$ cat config.mk
export PLATFORM = ihp-sg13g2
export DESIGN_NAME = pll_reset_sequencer
export DESIGN_NICKNAME = d
export VERILOG_FILES = /design/src/rtl/pll_reset_sequencer.sv
export SDC_FILE = /design/constraint.sdc
export NUM_CORES = 1
export LEC_CHECK = 0
export BUFFER_PORTS_ARGS = -buffer_cell sg13g2_buf_2
export CORE_AREA = 22 22 104 107
export DETAILED_ROUTE_END_ITERATION = 8
export DIE_AREA = 0 0 126 129
export GPL_TIMING_DRIVEN = 0
export PLACE_DENSITY_LB_ADDON = 0.05
export SETUP_SLACK_MARGIN = 0.5
export SYNTH_ARGS = -nofsm -noshare
export SYNTH_HDL_FRONTEND = slang
export SYNTH_SLANG_ARGS = --single-unit
$ cat constraint.sdc
create_clock -name clk -period 2.4 [get_ports clk]
set_clock_uncertainty 0.05 [all_clocks]
set_input_delay 0.48 -clock clk [delete_from_list [all_inputs] [get_ports clk]]
set_output_delay 0.48 -clock clk [all_outputs]
set_load 0.01 [all_outputs]
$ cat src/rtl/pll_reset_sequencer.sv
// ============================================================================
// Module   : pll_reset_sequencer
// Brief    : Holds SB_PLL40_CORE in reset, waits for a debounced LOCK, then
//            releases an active-high system reset; re-sequences on lock loss,
//            lock timeout or restart. Optional macro PLL_RESET_SEQ_LOSS_COUNT_EN
//            adds the lock_loss_count output.
// Revision : 1.0 - initial release
// ============================================================================
`default_nettype none

module pll_reset_sequencer #(
  parameter int PLL_RST_CYCLES     = 16,
  parameter int LOCK_TIMEOUT       = 65535,
  parameter int LOCK_STABLE_CYCLES = 1024,
  parameter int MAX_RETRIES        = 7,
  parameter int CNT_W              = 16
) (
  input  logic       clk,
  input  logic       reset,
  input  logic       pll_lock,
  input  logic       restart,
  output logic       pll_resetb,
  output logic       sys_reset,
  output logic       ready,
  output logic       fail,
`ifdef PLL_RESET_SEQ_LOSS_COUNT_EN
  output logic [7:0] lock_loss_count,
`endif
  output logic [7:0] retry_count
);

  typedef enum logic [2:0] {
    ST_PLL_RST   = 3'd0,
    ST_WAIT_LOCK = 3'd1,
    ST_STABLE    = 3'd2,
    ST_RUN       = 3'd3,
    ST_FAIL      = 3'd4
  } state_t;

  localparam logic [CNT_W-1:0] C_RST_LAST    = CNT_W'(PLL_RST_CYCLES - 1);
  localparam logic [CNT_W-1:0] C_TIMEOUT_LAST = CNT_W'(LOCK_TIMEOUT - 1);
  localparam logic [CNT_W-1:0] C_STABLE_LAST = CNT_W'(LOCK_STABLE_CYCLES - 1);

  state_t           state_q, state_d;
  logic [CNT_W-1:0] cnt_q, cnt_d;
  logic [7:0]       retry_q, retry_d;
  logic             lock_meta_q, lock_meta_d;
  logic             lock_s_q, lock_s_d;
  logic             pll_resetb_q, pll_resetb_d;
  logic             sys_reset_q, sys_reset_d;
  logic             ready_q, ready_d;
  logic             fail_q, fail_d;
  logic [7:0]       retry_inc;
`ifdef PLL_RESET_SEQ_LOSS_COUNT_EN
  logic [7:0]       loss_q, loss_d;
`endif

  assign retry_inc = (retry_q == 8'hFF) ? retry_q : retry_q + 8'd1;

  always_ff @(posedge clk or posedge reset) begin
    if (reset) begin
      state_q      <= ST_PLL_RST;
      cnt_q        <= '0;
      retry_q      <= '0;
      lock_meta_q  <= 1'b0;
      lock_s_q     <= 1'b0;
      pll_resetb_q <= 1'b0;
      sys_reset_q  <= 1'b1;
      ready_q      <= 1'b0;
      fail_q       <= 1'b0;
`ifdef PLL_RESET_SEQ_LOSS_COUNT_EN
      loss_q       <= '0;
`endif
    end else begin
      state_q      <= state_d;
      cnt_q        <= cnt_d;
      retry_q      <= retry_d;
      lock_meta_q  <= lock_meta_d;
      lock_s_q     <= lock_s_d;
      pll_resetb_q <= pll_resetb_d;
      sys_reset_q  <= sys_reset_d;
      ready_q      <= ready_d;
      fail_q       <= fail_d;
`ifdef PLL_RESET_SEQ_LOSS_COUNT_EN
      loss_q       <= loss_d;
`endif
    end
  end

  always_comb begin
    state_d     = state_q;
    cnt_d       = cnt_q;
    retry_d     = retry_q;
    lock_meta_d = pll_lock;
    lock_s_d    = lock_meta_q;
`ifdef PLL_RESET_SEQ_LOSS_COUNT_EN
    loss_d      = loss_q;
`endif

    if (restart) begin
      state_d = ST_PLL_RST;
      cnt_d   = '0;
      retry_d = '0;
    end else begin
      case (state_q)
        ST_PLL_RST: begin
          if (cnt_q == C_RST_LAST) begin
            state_d = ST_WAIT_LOCK;
            cnt_d   = '0;
          end else begin
            cnt_d = cnt_q + 1'b1;
          end
        end
        ST_WAIT_LOCK: begin
          // A lock seen on the timeout cycle still wins over the retry.
          if (lock_s_q) begin
            state_d = ST_STABLE;
            cnt_d   = '0;
          end else if (cnt_q == C_TIMEOUT_LAST) begin
            retry_d = retry_inc;
            cnt_d   = '0;
            if ((MAX_RETRIES != 0) && (int'({24'd0, retry_inc}) >= MAX_RETRIES)) begin
              state_d = ST_FAIL;
            end else begin
              state_d = ST_PLL_RST;
            end
          end else begin
            cnt_d = cnt_q + 1'b1;
          end
        end
        ST_STABLE: begin
          if (!lock_s_q) begin
            state_d = ST_WAIT_LOCK;
            cnt_d   = '0;
          end else if (cnt_q == C_STABLE_LAST) begin
            state_d = ST_RUN;
            cnt_d   = '0;
          end else begin
            cnt_d = cnt_q + 1'b1;
          end
        end
        ST_RUN: begin
          if (!lock_s_q) begin
            state_d = ST_PLL_RST;
            cnt_d   = '0;
`ifdef PLL_RESET_SEQ_LOSS_COUNT_EN
            loss_d  = (loss_q == 8'hFF) ? loss_q : loss_q + 8'd1;
`endif
          end
        end
        ST_FAIL: begin
          state_d = ST_FAIL;
        end
        default: begin
          state_d = ST_PLL_RST;
          cnt_d   = '0;
        end
      endcase
    end

    // Outputs lag the state register by one cycle; unknown encodings decode as reset.
    pll_resetb_d = 1'b0;
    sys_reset_d  = 1'b1;
    ready_d      = 1'b0;
    fail_d       = 1'b0;
    case (state_q)
      ST_WAIT_LOCK, ST_STABLE: pll_resetb_d = 1'b1;
      ST_RUN: begin
        pll_resetb_d = 1'b1;
        sys_reset_d  = 1'b0;
        ready_d      = 1'b1;
      end
      ST_FAIL: fail_d = 1'b1;
      default: ;
    endcase
  end

  assign pll_resetb  = pll_resetb_q;
  assign sys_reset   = sys_reset_q;
  assign ready       = ready_q;
  assign fail        = fail_q;
  assign retry_count = retry_q;
`ifdef PLL_RESET_SEQ_LOSS_COUNT_EN
  assign lock_loss_count = loss_q;
`endif

endmodule

`default_nettype wire

# Word-level counts from Yosys, hierarchy flattened
# Index checks and enable logic that the tools add are counted.
dict set report totals {
  input_bits 4
  reg_bits 33
  word_cells 59
}
dict set report classes {
  eq_ne 14
  n_mux 26
  reduce_logical 7
  n_lt_le_gt_ge 1
  add_sub_neg 2
}
# operator count
set op_table {}
lappend op_table {{two-way mux 16 bit} 7}
lappend op_table {{one-hot mux 16 bit (5 select lines)} 1}
lappend op_table {{two-way mux 8 bit} 5}
lappend op_table {{two-way mux 3 bit} 8}
lappend op_table {{adder 16 x 1 -> 16 bit, second input constant} 1}
lappend op_table {{equality test 16 x 10 -> 1 bit, second input constant} 1}
lappend op_table {{equality test 16 bit, second input constant} 1}
lappend op_table {{equality test 16 x 4 -> 1 bit, second input constant} 1}
lappend op_table {{one-hot mux 3 bit (5 select lines)} 1}
lappend op_table {{adder 8 x 1 -> 8 bit, second input constant} 1}
lappend op_table {{equality test 8 bit, second input constant} 1}
lappend op_table {{>= comparator 8 x 3 -> 1 bit, second input constant} 1}
lappend op_table {{inequality test 4 bit, second input constant} 2}
lappend op_table {{equality test 3 x 2 -> 1 bit, second input constant} 2}
lappend op_table {{inequality test 3 bit, second input constant} 2}
lappend op_table {{two-way mux 1 bit} 4}
lappend op_table {{inequality test 2 bit, second input constant} 2}
lappend op_table {{AND reduction 4 bit} 1}
lappend op_table {{nonzero test 2 bit} 2}
lappend op_table {{equality test 3 x 1 -> 1 bit, second input constant} 1}
lappend op_table {{equality test 3 bit, second input constant} 1}
lappend op_table {{zero test 3 bit} 1}
lappend op_table {{AND reduction 3 bit} 1}
lappend op_table {{OR reduction 3 bit} 1}
lappend op_table {{AND reduction 2 bit} 1}

# Depth between registers and ports, before layout
# Gate-level depths: netlist of run 1.
dict set report logic_depth {
  word_depth 8
  depth_mapped 7
  depth_no_buf 5
}

# Worst setup path after synthesis of run 1
# OpenSTA, ideal clock, no wires.
dict set report synth_timing {
  kind {flip-flop to flip-flop}
  from {register cnt_q[5]}
  to {register retry_q[5] (netlist: retry_count[5])}
  required_ns 2.212
  slack_ns 0.978
  path_stages_with_launch 6
  setup_time_ns 0.138
  arrival_time_ns 1.234
  path_cell_list {dfrbpq_1 -> nand4_1 -> or4_1 -> nor4_2 -> nand3_1 -> a221oi_1}
}
dict set report synth_via {
  elab_chain_len 3
}
# element line_no
set synth_lines {}
lappend synth_lines {{start: declaration} 45} ;# logic [CNT_W-1:0] cnt_q, cnt_d;
lappend synth_lines {{start signal: assignment} 76} ;# cnt_q <= cnt_d;
lappend synth_lines {{equality test 16 bit} 119} ;# end else if (cnt_q == C_TIMEOUT_LAST) begin
lappend synth_lines {{nonzero test 2 bit (no source line)} n/a}
lappend synth_lines {{AND reduction 3 bit (no source line)} n/a}
lappend synth_lines {{end signal: assignment} 77} ;# retry_q <= retry_d;
lappend synth_lines {{end: declaration} 46} ;# logic [7:0] retry_q, retry_d;
# No other way between the ends.
# A chain may end at the register's enable or synchronous reset.

# Worst setup path in the final report of run 1
dict set report layout_timing {
  from {register cnt_q[4]}
  to {register cnt_q[5]}
}
dict set report layout_via {
  elab_chain_len 5
  elab_cells_between_ends 11
  cone_classes {1 x add/sub; 3 x eq/ne; 7 x mux}
}
# element line_no
set layout_lines {}
lappend layout_lines {{adder 16 x 1 -> 16 bit (tied with other cells)} {111, 128, 139}}
lappend layout_lines {{two-way mux 16 bit (on tied branches)} {135, 119}}
lappend layout_lines {{two-way mux 16 bit (on tied branches)} {132, 116}}
lappend layout_lines {{one-hot mux 16 bit (5 select lines) (*)} 105} ;# case (state_q)
lappend layout_lines {{two-way mux 16 bit (*)} 100} ;# if (restart) begin
# Every way passes the cells marked *; elsewhere a longest branch is shown, timed or not.

==> summary.md, run 1 <==
| Metric | Value |
|---|---|
| Yosys top cell area share | `45.90%` |
| Die ar. | `0.01625 sq mm` |
| Max stage delay on crit path | `between 0.3 and 0.4 ns` |
| Synth Warn # | `1` |
| GRT Residual Overflow | `0` |
| H-tree levels | `3` |
| Setup ws final | `between 0.6 and 0.7 ns` |
| Cells after Synth | `225` |
| Slowest CP cell | `nand4_1` |
| Pin count of the biggest net entering global routing | `9` |
| Vias in the first global route | `between 1,500 and 2,000` |
| Post-placement setup slack | `between 0.5 and 0.6 ns` |
| Slew margin rel. | `84.44%` |
| Crit path DAT | `approximately 1.8 ns` |
| Global-route wire length before repair | `11,200 microns` |
| Endpoint class of the critical path | `flip-flop` |
| Leak | `between 150 and 200 nW` |
| Register area | `between 0.0015 and 0.002 sq mm` |
| Metal3 WL | `between 3000 and 4000 microns` |
| N_diodes | `0` |
| Total core area | `0.006786 sq mm` |
| RSZ-0062 raised after global routing | `no` |
| Transition time of the tightest slew-check pin | `0.3901 ns` |
| Most frequent cells in the layout | `dfrbpq_1, buf_1, nand2_1, inv_1, nand3_1` |
| Pint | `slightly below 1 mW` |
| Pins over their fanout limit | `0` |
| Placed insts | `around 260` |
| Worst Min Path Start | `lock_meta_q` |
| DRT iter0 DRCs | `~120` |
| Max IR drop VDD | `0.003053 V` |
| HP Class | `flip-flop to flip-flop` |
| Multi-input logic area | `between 0.0015 and 0.002 sq mm` |
| Clk sink count | `33` |
| Die height | `~130 microns` |
| Pwr per Cell Area | `303.9 mW/mm^2` |
| Slew Viols, Final | `0` |
| Wl on Metal2 | `approximately 3600 microns` |
| Antenna Nets Post-Route | `0` |
| Final core utilization | `58.66%` |
| First-pass detailed-route iteration total | `4` |
| Max Buffers Root-to-Sink | `2` |
| DP HPWL | `around 5100 microns` |
| Layout net count | `roughly 280` |
| Setup Crit Path Kind | `flip-flop to flip-flop` |
| Synth area leaders | `dfrbpq_1, nand3_1, nand2_1, or4_1, nand4_1` |
| Root buf cell | `buf_4` |
| Period utilisation layout | `about 73%` |
| Port buffer count | `15` |
| Min Tclk post-route | `roughly 1.7 ns` |
| Switching part of the total | `a little under a fifth` |
| Crit path launch | `cnt_q[4]` |
| Routability congestion estimate | `~0.48` |
| Status | `finished, final reports clean` |
| Worst-path clk slew | `0.04 ns` |
| Post-synthesis sequential area ratio | `between 40% and 50%` |
| Setup TNS | `0 ns` |
| # fillers | `around 370` |
| Synth unique cells | `29` |
| Seq cells post-synth | `33` |
| Syn avg cell area | `approximately 16 sq um` |
| Reg-to-Reg Start | `cnt_q[4]` |
| CP Cell Sequence | `nand4_1, nor4_2, and3_1, buf_2, buf_1, or4_2, nand3_1` |
| GRT Total Usage | `under 10%` |
| Worst EP required | `~2.5 ns` |
| DR WL/cell | `roughly 25 microns` |
| Most common cell after layout, fill and taps aside | `dfrbpq_1` |
| Switching power | `0.2322 mW` |
| Synth Net Count | `229` |
| Initial antenna violation count | `0` |
| TAP cells | `0` |
| Biggest area consumer among synthesized cells | `dfrbpq_1` |
| Max-cap viol count | `0` |
| DR DRC count | `0` |
| # IOs | `16` |
| Die Width | `126 microns` |
| R2R depth | `7` |
| Hold endpoint | `lock_s_q` |
| Crit start category | `flip-flop` |
| Share of cells above drive strength 1 | `11.55%` |
| Syn Std Cell Area | `around 0.0035 sq mm` |
| Largest fanout on the critical path | `8` |
| Vias per std cell | `6.895` |
| Power share of the clock group | `between 20% and 30%` |
| Comb pwr share | `between 10% and 20%` |
| Post-Layout Cell Count | `~280` |
| TritonCTS Buffers | `9` |
| DRT Wirelength | `about 7000 microns` |
| Final Hold Viols | `0` |
| Worst skew pair latency | `between 0.2 and 0.25 ns` |
| Sequential share of power | `approximately two thirds` |
| Fmax | `approximately 570 MHz` |
| Area delta synth->final | `13.03%` |
| Initial core utilization | `51.90%` |
| RR Endpoint | `cnt_q[5]` |
| WHS Path Cells | `0` |
| Final setup viols | `0` |
| Metal4 routed WL | `367 microns` |
| R2R Setup Slk | `around 0.66 ns` |
| CTS tree | `done` |
| Vias post-DR | `~1,900` |
| FP Rows | `22` |
## synth_stat cells
cell type,n
o21ai_1,14
buf_8,1
buf_2,1
nor2_1,9
and2_1,4
or4_1,12
a221oi_1,5
a22oi_1,1
or4_2,1
nand3b_1,1
nand4_1,13
a21oi_1,11
nand2_1,24
nor3_2,2
and3_1,7
dfrbpq_1,33
a21o_1,5
nor4_2,2
nand3_1,20
inv_1,14
or3_1,2
buf_1,9
nor3_1,14
mux2_1,2
and4_1,5
nand2b_1,4
xor2_1,1
nor2b_1,5
nor4_1,3
## stage by stage
| step | cell area [sq um] | total power [mW] | hold slack [ns] |
|---|---|---|---|
| final | 3981 | 1.210 | 0.1438 |
| after global routing | 3981 | 1.253 | 0.1457 |
| after CTS | 3950 | 1.215 | 0.1435 |
| after detailed placement | 3781 | 0.9264 | 0.1342 |
| after global placement | 3658 | 0.9153 | 0.1340 |
| after floorplan | 3522 | 0.8882 | 0.1336 |
## state kept, by name, summed over array words and instances (netlist names)
name         count
cnt_q           16
fail             1
lock_meta_q      1
lock_s_q         1
pll_resetb       1
ready            1
retry_count      8
state_q          3
sys_reset        1
## final cells by class
cell class,instances,area share (%)
clock buffers,9,3.282
flip-flops and latches,33,40.61
clock inverters,7,0.9572
multi-input cells,167,43.48
plain buffers,11,2.461
inverters,14,1.914
repair buffers,36,7.293
## per-layer routing
| metal | up-vias | track usage (%) | part of all wire (%) |
|---|---|---|---|
| Metal1 | 961 | - | - |
| Metal2 | 882 | 16.23 | 52 |
| Metal3 | 65 | 9.209 | 43 |
| Metal4 | 2 | 0.6611 | 5.2 |
| Metal5 | - | 0 | 0 |
## worst max-delay path by stage
stage / to / depth (start not counted)
6_report: cnt_q[5] / 7
5_1_grt: cnt_q[5] / 7
4_1_cts: state_q[0] / 7
3_5_place_dp: cnt_q[0] / 9
3_3_place_gp: cnt_q[0] / 6
2_1_floorplan: retry_count[5] / 5
## kinds of logic after synthesis
family	share of synthesized area [%]
compound gates	10.61
simple gates	37.09
mux	1.030
flops	45.90
xor+xnor	0.4122
buf+inv	4.946
## worst max-delay path, delay by kind of cell (launching register included)
family,cells,cell delay (ns)
buffers and inverters,2,0.27
DFF,1,0.25
and+or+nand+nor,5,1.05
## power by group through the flow
stage	Combinational (mW)	Clock, mW	Sequential [mW]
2_1_floorplan	0.0868	0	0.801
3_3_place_gp	0.111	0	0.804
3_5_place_dp	0.122	0	0.805
4_1_cts	0.123	0.297	0.796
5_1_grt	0.134	0.320	0.798
6_report	0.123	0.290	0.797
## timing repair
| item | in CTS | in global routing |
|---|---|---|
| hold buffers | 0 | 0 |
| setup buffers | 0 | 4 |
| resized for setup | 0 | 0 |
| endpoints found under the setup margin | 0 | 2 |
Note: power is estimated with default switching activity, not from simulation.
==> inputs of run 2 (changes only) <==
--- a/config.mk
+++ b/config.mk
@@ -5,10 +5,11 @@
 export SDC_FILE = /design/constraint.sdc
 export NUM_CORES = 1
 export LEC_CHECK = 0
+export ABC_AREA = 1
 export BUFFER_PORTS_ARGS = -buffer_cell sg13g2_buf_2
-export CORE_AREA = 22 22 104 107
+export CORE_AREA = 22 22 102 105
 export DETAILED_ROUTE_END_ITERATION = 8
-export DIE_AREA = 0 0 126 129
+export DIE_AREA = 0 0 124 127
 export GPL_TIMING_DRIVEN = 0
 export PLACE_DENSITY_LB_ADDON = 0.05
 export SETUP_SLACK_MARGIN = 0.5
==> constraint.sdc (replaced) <==
create_clock -name clk -period 1.5 [get_ports clk]
set_clock_uncertainty 0.05 [all_clocks]
set_input_delay 0.3 -clock clk [delete_from_list [all_inputs] [get_ports clk]]
set_output_delay 0.3 -clock clk [all_outputs]
set_load 0.01 [all_outputs]
==> run 2 against run 1 <==
Against the previous run:
- first-iteration DRC count fell by 8.9%
- die area fell by 3.1%
- final area grew 2.1%
- worst setup slack worse by 0.43 ns
- non-clock buffer count grew 6
- area after synthesis shrank 7.9%
- sequential share of layout area decreased by 0.15 points
- hold slack worse by 0.032 ns
- synthesized cell count is 2.2% lower
- count of clock-buffer cells in the layout did not move
- cell count is 4.0% higher
- clock power rose by 58%
==> summary.md, run 2 <==
| Metric | Value |
|---|---|
| Status | `finished, final reports clean` |
| Post-cts hold buffer count | `0 (unchanged)` |
| Share of cells above drive strength 1 | `40.28% (+29 points)` |
| GRT Total Usage | `5.423% (-0.83 points)` |
| DR WL/cell | `21.34 microns (-16%)` |
| Routability congestion estimate | `0.4953 (+3.5%)` |
| First-pass detailed-route iteration total | `4 (unchanged)` |
| TAP cells | `0 (unchanged)` |
| WHS Path Cells | `1 (+1)` |
| H-tree levels | `3 (unchanged)` |
| Worst skew pair latency | `0.22 ns (about the same)` |
| Post-synthesis simple-gate area fraction | `29.25% (-7.8 points)` |
| Combinational family with the most area after synthesis | `simple AND/OR/NAND/NOR gates` |
| Synth unique cells | `23 (-21%)` |
| Die height | `127 microns (-1.6%)` |
| CP Cell Sequence | `nand2_2, nor3_2, nand3_1, buf_1, a21oi_2, a21oi_2, nor2_2, buf_8, buf_16, nor2_2` |
| Mux cell area share after synthesis | `0% (-1.0 points)` |
| Slowest CP cell | `dfrbpq_2` |
| Antenna Nets Post-Route | `0 (unchanged)` |
| Setup Crit Path Kind | `flip-flop to flip-flop` |
| Worst path bufs/invs | `3 (+1)` |
| Clk sink count | `33 (unchanged)` |
| Most common cell after layout, fill and taps aside | `buf_1` |
| Seq cells post-synth | `33 (unchanged)` |
| Crit path DAT | `1.33 ns (-0.47 ns)` |
| Post-Layout Cell Count | `288 (+4.0%)` |
| Initial core utilization | `51.29% (-0.61 points)` |
| Vias in the first global route | `1,627 (-11%)` |
| GRT Residual Overflow | `0 (unchanged)` |
| CTS tree | `done` |
| Synth Warn # | `1 (unchanged)` |
| Placed insts | `241 (-6.2%)` |
| Total core area | `0.006325 sq mm (-6.8%)` |
| Vias per std cell | `5.931 (-14%)` |
| Fmax | `786.0 MHz (+37%)` |
| Max reg flops | `16 (unchanged)` |
| R2R depth | `10 (+3)` |
| Leak | `161.8 nW (-16%)` |
| Synth area leaders | `dfrbpq_1, nand2_1, nor2_1, inv_1, a21oi_1` |
| DR DRC count | `0 (unchanged)` |
| Slew margin rel. | `90.24% (+5.8 points)` |
| Root buf cell | `buf_4` |
| Largest Register | `cnt_q` |
| Pwr per Cell Area | `547.1 mW/mm^2 (+80%)` |
| Die Width | `124 microns (-1.6%)` |
| Wl on Metal2 | `3519 microns (-2.6%)` |
| Endpoint class of the critical path | `flip-flop` |
| Layout net count | `287 (+4.0%)` |
| Yosys top cell area share | `49.83% (+3.9 points)` |
| RR Endpoint | `cnt_q[12]` |
| Pin count of the biggest net entering global routing | `9 (unchanged)` |
| Critical Path Sink | `cnt_q[12]` |
| Complex-gate fraction of the synthesized area | `9.004% (-1.6 points)` |
| Worst EP required | `1.56 ns (-0.89 ns)` |
| Syn avg cell area | `14.75 sq um (-5.8%)` |
| HP Class | `input port to flip-flop` |
| Top FF cell, synth | `dfrbpq_1` |
| TritonCTS Buffers | `9 (unchanged)` |
| DP HPWL | `4032 microns (-21%)` |
| Most frequent cells in the layout | `buf_1, inv_1, nand2_2, nand2_1, buf_2` |
| Count leader, synth | `nand2_1` |
| # IOs | `16 (unchanged)` |
| R2R Setup Slk | `0.23 ns (-0.43 ns)` |
| Area delta synth->final | `25.22%` |
| Slew Viols, Final | `0 (unchanged)` |
| Synth top cells by count | `nand2_1, dfrbpq_1, inv_1` |
| Crit start category | `flip-flop` |
| Metal3 WL | `2319 microns (-23%)` |
| Final Hold Viols | `0 (unchanged)` |
| Syn Std Cell Area | `0.003244 sq mm (-7.9%)` |
| Vias post-DR | `1,708 (-11%)` |
| RSZ-0062 raised after global routing | `yes` |
| Pins over their fanout limit | `0 (unchanged)` |
| N_diodes | `0 (unchanged)` |
| Port buffer count | `15 (unchanged)` |
| Metal4 routed WL | `308 microns (-16%)` |
| Die ar. | `0.01575 sq mm (-3.1%)` |
| Max Buffers Root-to-Sink | `2 (unchanged)` |
| Post-synthesis sequential area ratio | `49.83% (+3.9 points)` |
| Setup TNS | `0 ns (unchanged)` |
| Delay-heaviest family, CP | `simple AND/OR/NAND/NOR gates` |
| Cells after Synth | `220 (-2.2%)` |
| Global-route wire length before repair | `9540 microns (-15%)` |
| Post-synthesis xor/xnor area fraction | `4.922% (+4.5 points)` |
| Largest fanout on the critical path | `8 (unchanged)` |
| Max IR drop VDD | `0.004665 V (+53%)` |
| Worst-path clk slew | `0.04 ns (about the same)` |
| FP Rows | `21 (-4.5%)` |
| Transition time of the tightest slew-check pin | `0.2446 ns (-0.1455 ns)` |
| Worst path depth | `10 (+3)` |
| Biggest area consumer among synthesized cells | `dfrbpq_1` |
| Max-cap viol count | `0 (unchanged)` |
| Period utilisation layout | `84.82% (+12 points)` |
| Initial antenna violation count | `0 (unchanged)` |
| Reg-to-Reg Start | `cnt_q[11]` |
| DRT iter0 DRCs | `112 (-8.9%)` |
| Crit path launch | `cnt_q[11]` |
| Max stage delay on crit path | `0.23 ns (-0.15 ns)` |
| DRT Wirelength | `6146 microns (-12%)` |
| Final setup viols | `0 (unchanged)` |
| Min Tclk post-route | `1.272 ns (-0.4713 ns)` |
| Synth Net Count | `224 (-2.2%)` |
run 2: changes by cell type after synthesis, moves of 6 or more:
cell and change:
nand2_1 +13, nand3_1 -7, buf_1 -9, nand4_1 -10
xnor2_1 +8, inv_1 +14, and3_1 -6, or4_1 -12
nor2_1 +15, nand2_2 +10, nor3_1 -7
run 2: worst min path at each step:
stage                     start           to  slack, ns
floorplan           lock_meta_q     lock_s_q       0.13
global placement    lock_meta_q     lock_s_q       0.14
detailed placement  lock_meta_q     lock_s_q       0.14
CTS                    pll_lock  lock_meta_q        0.1
global route           pll_lock  lock_meta_q       0.09
finish                 pll_lock  lock_meta_q       0.11
run 2: area by class of cell:
cell class | instances | area [sq um]
multi-input combinational | 152 | 1559
fill | 334 | 2263
sequential | 33 | 1644
timing repair buffer | 52 | 450.0
inverter | 34 | 217.7
clock buffer | 9 | 130.6
buffer | 1 | 23.59
clock inverter | 7 | 38.10
run 2: report_power, final:
group	internal (mW)	switching, mW
logic	0.192	0.233
clock network	0.234	0.223
registers	1.29	0.0472
run 2: metrics by stage:
step	cell area (sq um)	power [mW]	hold WS, ns	setup slack (ns)	util, %
floorplan	3313	1.575	0.1336	0.3701	-
global placement	3449	1.640	0.1356	0.07917	54.53
detailed placement	3493	1.652	0.1392	-0.05508	55.22
CTS	3915	2.193	0.09662	0.2658	61.90
global route	4062	2.314	0.08721	0.1374	64.23
finish	4062	2.223	0.1122	0.2277	64.23
run 2: logic make-up (layout without fill, tap and decap cells):
kind of cell    after synthesis  in the layout
simple gates                110            110
xor+xnor                     11             11
compound gates               31             31
buf+inv                      35            103
flops                        33             33
run 2: routing by layer:
| layer | GRT usage, % | vias up | share of wire (%) |
|---|---|---|---|
| Metal5 | 0 | - | 0 |
| Metal2 | 15.12 | 798 | 57 |
| Metal4 | 0 | 0 | 5.0 |
| Metal1 | - | 862 | - |
| Metal3 | 7.637 | 48 | 38 |
run 2: what timing repair did:
| item | 4_1_cts | 5_1_grt |
|---|---|---|
| hold endpoints to repair | 0 | 0 |
| resized for setup | 24 | 22 |
| setup buffers | 21 | 10 |
| setup endpoints to repair | 27 | 27 |
| pin swaps | 18 | 12 |
| cloned | 0 | 0 |
==> inputs of run 3 (changes only) <==
--- a/config.mk
+++ b/config.mk
@@ -7,9 +7,9 @@
 export LEC_CHECK = 0
 export ABC_AREA = 1
 export BUFFER_PORTS_ARGS = -buffer_cell sg13g2_buf_2
-export CORE_AREA = 22 22 102 105
+export CORE_AREA = 22 22 100 103
 export DETAILED_ROUTE_END_ITERATION = 8
-export DIE_AREA = 0 0 124 127
+export DIE_AREA = 0 0 122 125
 export GPL_TIMING_DRIVEN = 0
 export PLACE_DENSITY_LB_ADDON = 0.05
 export SETUP_SLACK_MARGIN = 0.5
==> constraint.sdc (replaced) <==
create_clock -name clk -period 1.25 [get_ports clk]
set_clock_uncertainty 0.05 [all_clocks]
set_input_delay 0.25 -clock clk [delete_from_list [all_inputs] [get_ports clk]]
set_output_delay 0.25 -clock clk [all_outputs]
set_load 0.01 [all_outputs]
==> run 3 against run 2 <==
Against the previous run:
- register-to-register slack worse by 0.19 ns
- via count up 5.3%
- flip-flop and latch count unchanged
- non-clock buffer count up 31
- global-route usage up 0.39 points
- critical path type unchanged
- highest routed layer unchanged
==> summary.md, run 3 (synthesis gave the netlist of run 2 again) <==
| Metric | Value |
|---|---|
| Most frequent cells in the layout | `buf_1, inv_1, nand2_1, dfrbpq_2` |
| DR WL/cell | `21.04 microns (-1.4%)` |
| GRT Residual Overflow | `0 (unchanged)` |
| Worst EP required | `1.31 ns (-0.25 ns)` |
| Global-route wire length before repair | `9554 microns (+0.15%)` |
| Worst-path clk slew | `0.04 ns (about the same)` |
| Fmax | `826.7 MHz (+5.2%)` |
| RR Endpoint | `cnt_q[1]` |
| Vias post-DR | `1,799 (+5.3%)` |
| R2R Setup Slk | `0.04 ns (-0.19 ns)` |
| Post-placement setup slack | `-0.2323 ns (-0.1773 ns)` |
| HP Class | `input port to flip-flop` |
| DRT iter0 DRCs | `94 (-16%)` |
| FP Rows | `21 (unchanged)` |
| Pwr per Cell Area | `605.9 mW/mm^2 (+11%)` |
| Share of cells above drive strength 1 | `40.44% (+0.16 points)` |
| Max reg flops | `16 (unchanged)` |
| Final Hold Viols | `0 (unchanged)` |
| Die Width | `122 microns (-1.6%)` |
| Antenna Nets Post-Route | `0 (unchanged)` |
| GRT Total Usage | `5.813% (+0.39 points)` |
| Status | `finished, final reports clean` |
| Crit start category | `flip-flop` |
| DP HPWL | `4071 microns (+0.97%)` |
| Root buf cell | `buf_4` |
| PnR Total Power | `2.695 mW (+21%)` |
| Final core utilization | `72.05% (+7.8 points)` |
| Max IR drop VDD | `0.008282 V (+78%)` |
| Min Tclk post-route | `1.210 ns (-0.06264 ns)` |
| First-pass detailed-route iteration total | `4 (unchanged)` |
| TAP cells | `0 (unchanged)` |
| Endpoint class of the critical path | `flip-flop` |
| Vias in the first global route | `1,601 (-1.6%)` |
| Largest Register | `cnt_q` |
| Area delta synth->final | `37.08%` |
| # IOs | `16 (unchanged)` |
| Vias per std cell | `5.639 (-4.9%)` |
| Pin count of the biggest net entering global routing | `9 (unchanged)` |
| Hold Slack | `0.05860 ns (-0.05362 ns)` |
| H-tree levels | `3 (unchanged)` |
| DR DRC count | `0 (unchanged)` |
| Initial core utilization | `52.56% (+1.3 points)` |
| Period utilisation layout | `96.77% (+12 points)` |
| Clk sink count | `33 (unchanged)` |
| Layout net count | `318 (+11%)` |
| DRT Wirelength | `6713 microns (+9.2%)` |
| Slew margin rel. | `90.83% (+0.58 points)` |
| Setup Crit Path Kind | `flip-flop to flip-flop` |
| Total core area | `0.006173 sq mm (-2.4%)` |
| Crit path launch | `cnt_q[10]` |
| Max Buffers Root-to-Sink | `2 (unchanged)` |
| Die height | `125 microns (-1.6%)` |
| Port buffer count | `15 (unchanged)` |
| Max-cap viol count | `0 (unchanged)` |
| R2R depth | `9 (-1)` |
| N_diodes | `0 (unchanged)` |
| RSZ-0062 raised after global routing | `yes` |
| Crit path DAT | `1.27 ns (-0.06 ns)` |
| Pins over their fanout limit | `0 (unchanged)` |
| Slew Viols, Final | `0 (unchanged)` |
| Initial antenna violation count | `0 (unchanged)` |
| Leak | `140.4 nW (-13%)` |
| Most common cell after layout, fill and taps aside | `buf_1` |
| Worst skew pair latency | `0.23 ns (about the same)` |
| Final setup viols | `0 (unchanged)` |
| Die ar. | `0.01525 sq mm (-3.2%)` |
| TritonCTS Buffers | `9 (unchanged)` |
| CTS tree | `done` |
| Routability congestion estimate | `0.4629 (-6.5%)` |
| Setup ws final | `0.04032 ns (-0.1874 ns)` |
| Largest fanout on the critical path | `8 (unchanged)` |
| WHS Path Cells | `1 (unchanged)` |
| Post-cts hold buffer count | `0 (unchanged)` |
| Critical Path Sink | `cnt_q[1]` |
| Reg-to-Reg Start | `cnt_q[10]` |
| # fillers | `278 (-17%)` |
| Transition time of the tightest slew-check pin | `0.2300 ns (-0.01464 ns)` |
[run 3: layout make-up]
class                           instances  area, sq um  area share, %
Multi-Input combinational cell        152         1569          35.29
Clock buffer                            9        130.6          2.938
Timing Repair Buffer                   83        800.2          17.99
Buffer                                  1        23.59         0.5304
Inverter                               34        223.2          5.018
Clock inverter                          7        38.10         0.8568
Sequential cell                        33         1662          37.37
[run 3: repair_timing]
item                       CTS  global route
gates cloned                 0             0
setup buffers               34            28
pin swaps                   16            24
setup endpoints to repair   39            41
gates resized for setup     24            40
[run 3: worst min path at each step]
stage / from / end / slack (ns)
3_3_place_gp: lock_meta_q / lock_s_q / 0.14
4_1_cts: pll_lock / lock_meta_q / 0.05
2_1_floorplan: lock_meta_q / lock_s_q / 0.13
5_1_grt: pll_lock / lock_meta_q / 0.03
6_report: pll_lock / lock_meta_q / 0.06
3_5_place_dp: lock_meta_q / lock_s_q / 0.14
[run 3: worst max-delay path, stage by stage, from the launching register on]
cell and delay [ns]:
dfrbpq_2 0.22, nand2_2 0.08, nor3_2 0.11, nand3_1 0.15, a21oi_2 0.10, a21oi_2 0.08
nor2_2 0.10, buf_8 0.11, buf_16 0.08, nor2_2 0.03
[run 3: power breakdown]
group | switching [mW] | internal (mW)
logic | 0.301 | 0.237
registers | 0.0524 | 1.56
clock network | 0.267 | 0.280
total | 0.620 | 2.07
[run 3: per-stage QoR]
stage | instances | setup TNS, ns | cell area (sq um)
3_5_place_dp | 241 | -1.936 | 3507
6_report | 319 | 0 | 4447
2_1_floorplan | 220 | 0 | 3328
5_1_grt | 319 | -0.3853 | 4447
4_1_cts | 291 | 0 | 4059
3_3_place_gp | 235 | -0.2941 | 3464
[run 3: per-layer routing]
metal / track usage, % / wire [microns] / up-vias / part of all wire [%]
Metal5: 0 / 0 / - / 0
Metal4: 0.03090 / 482 / 0 / 7.2
Metal3: 7.700 / 2338 / 83 / 35
Metal2: 16.50 / 3892 / 791 / 58
Metal1: - / - / 925 / -
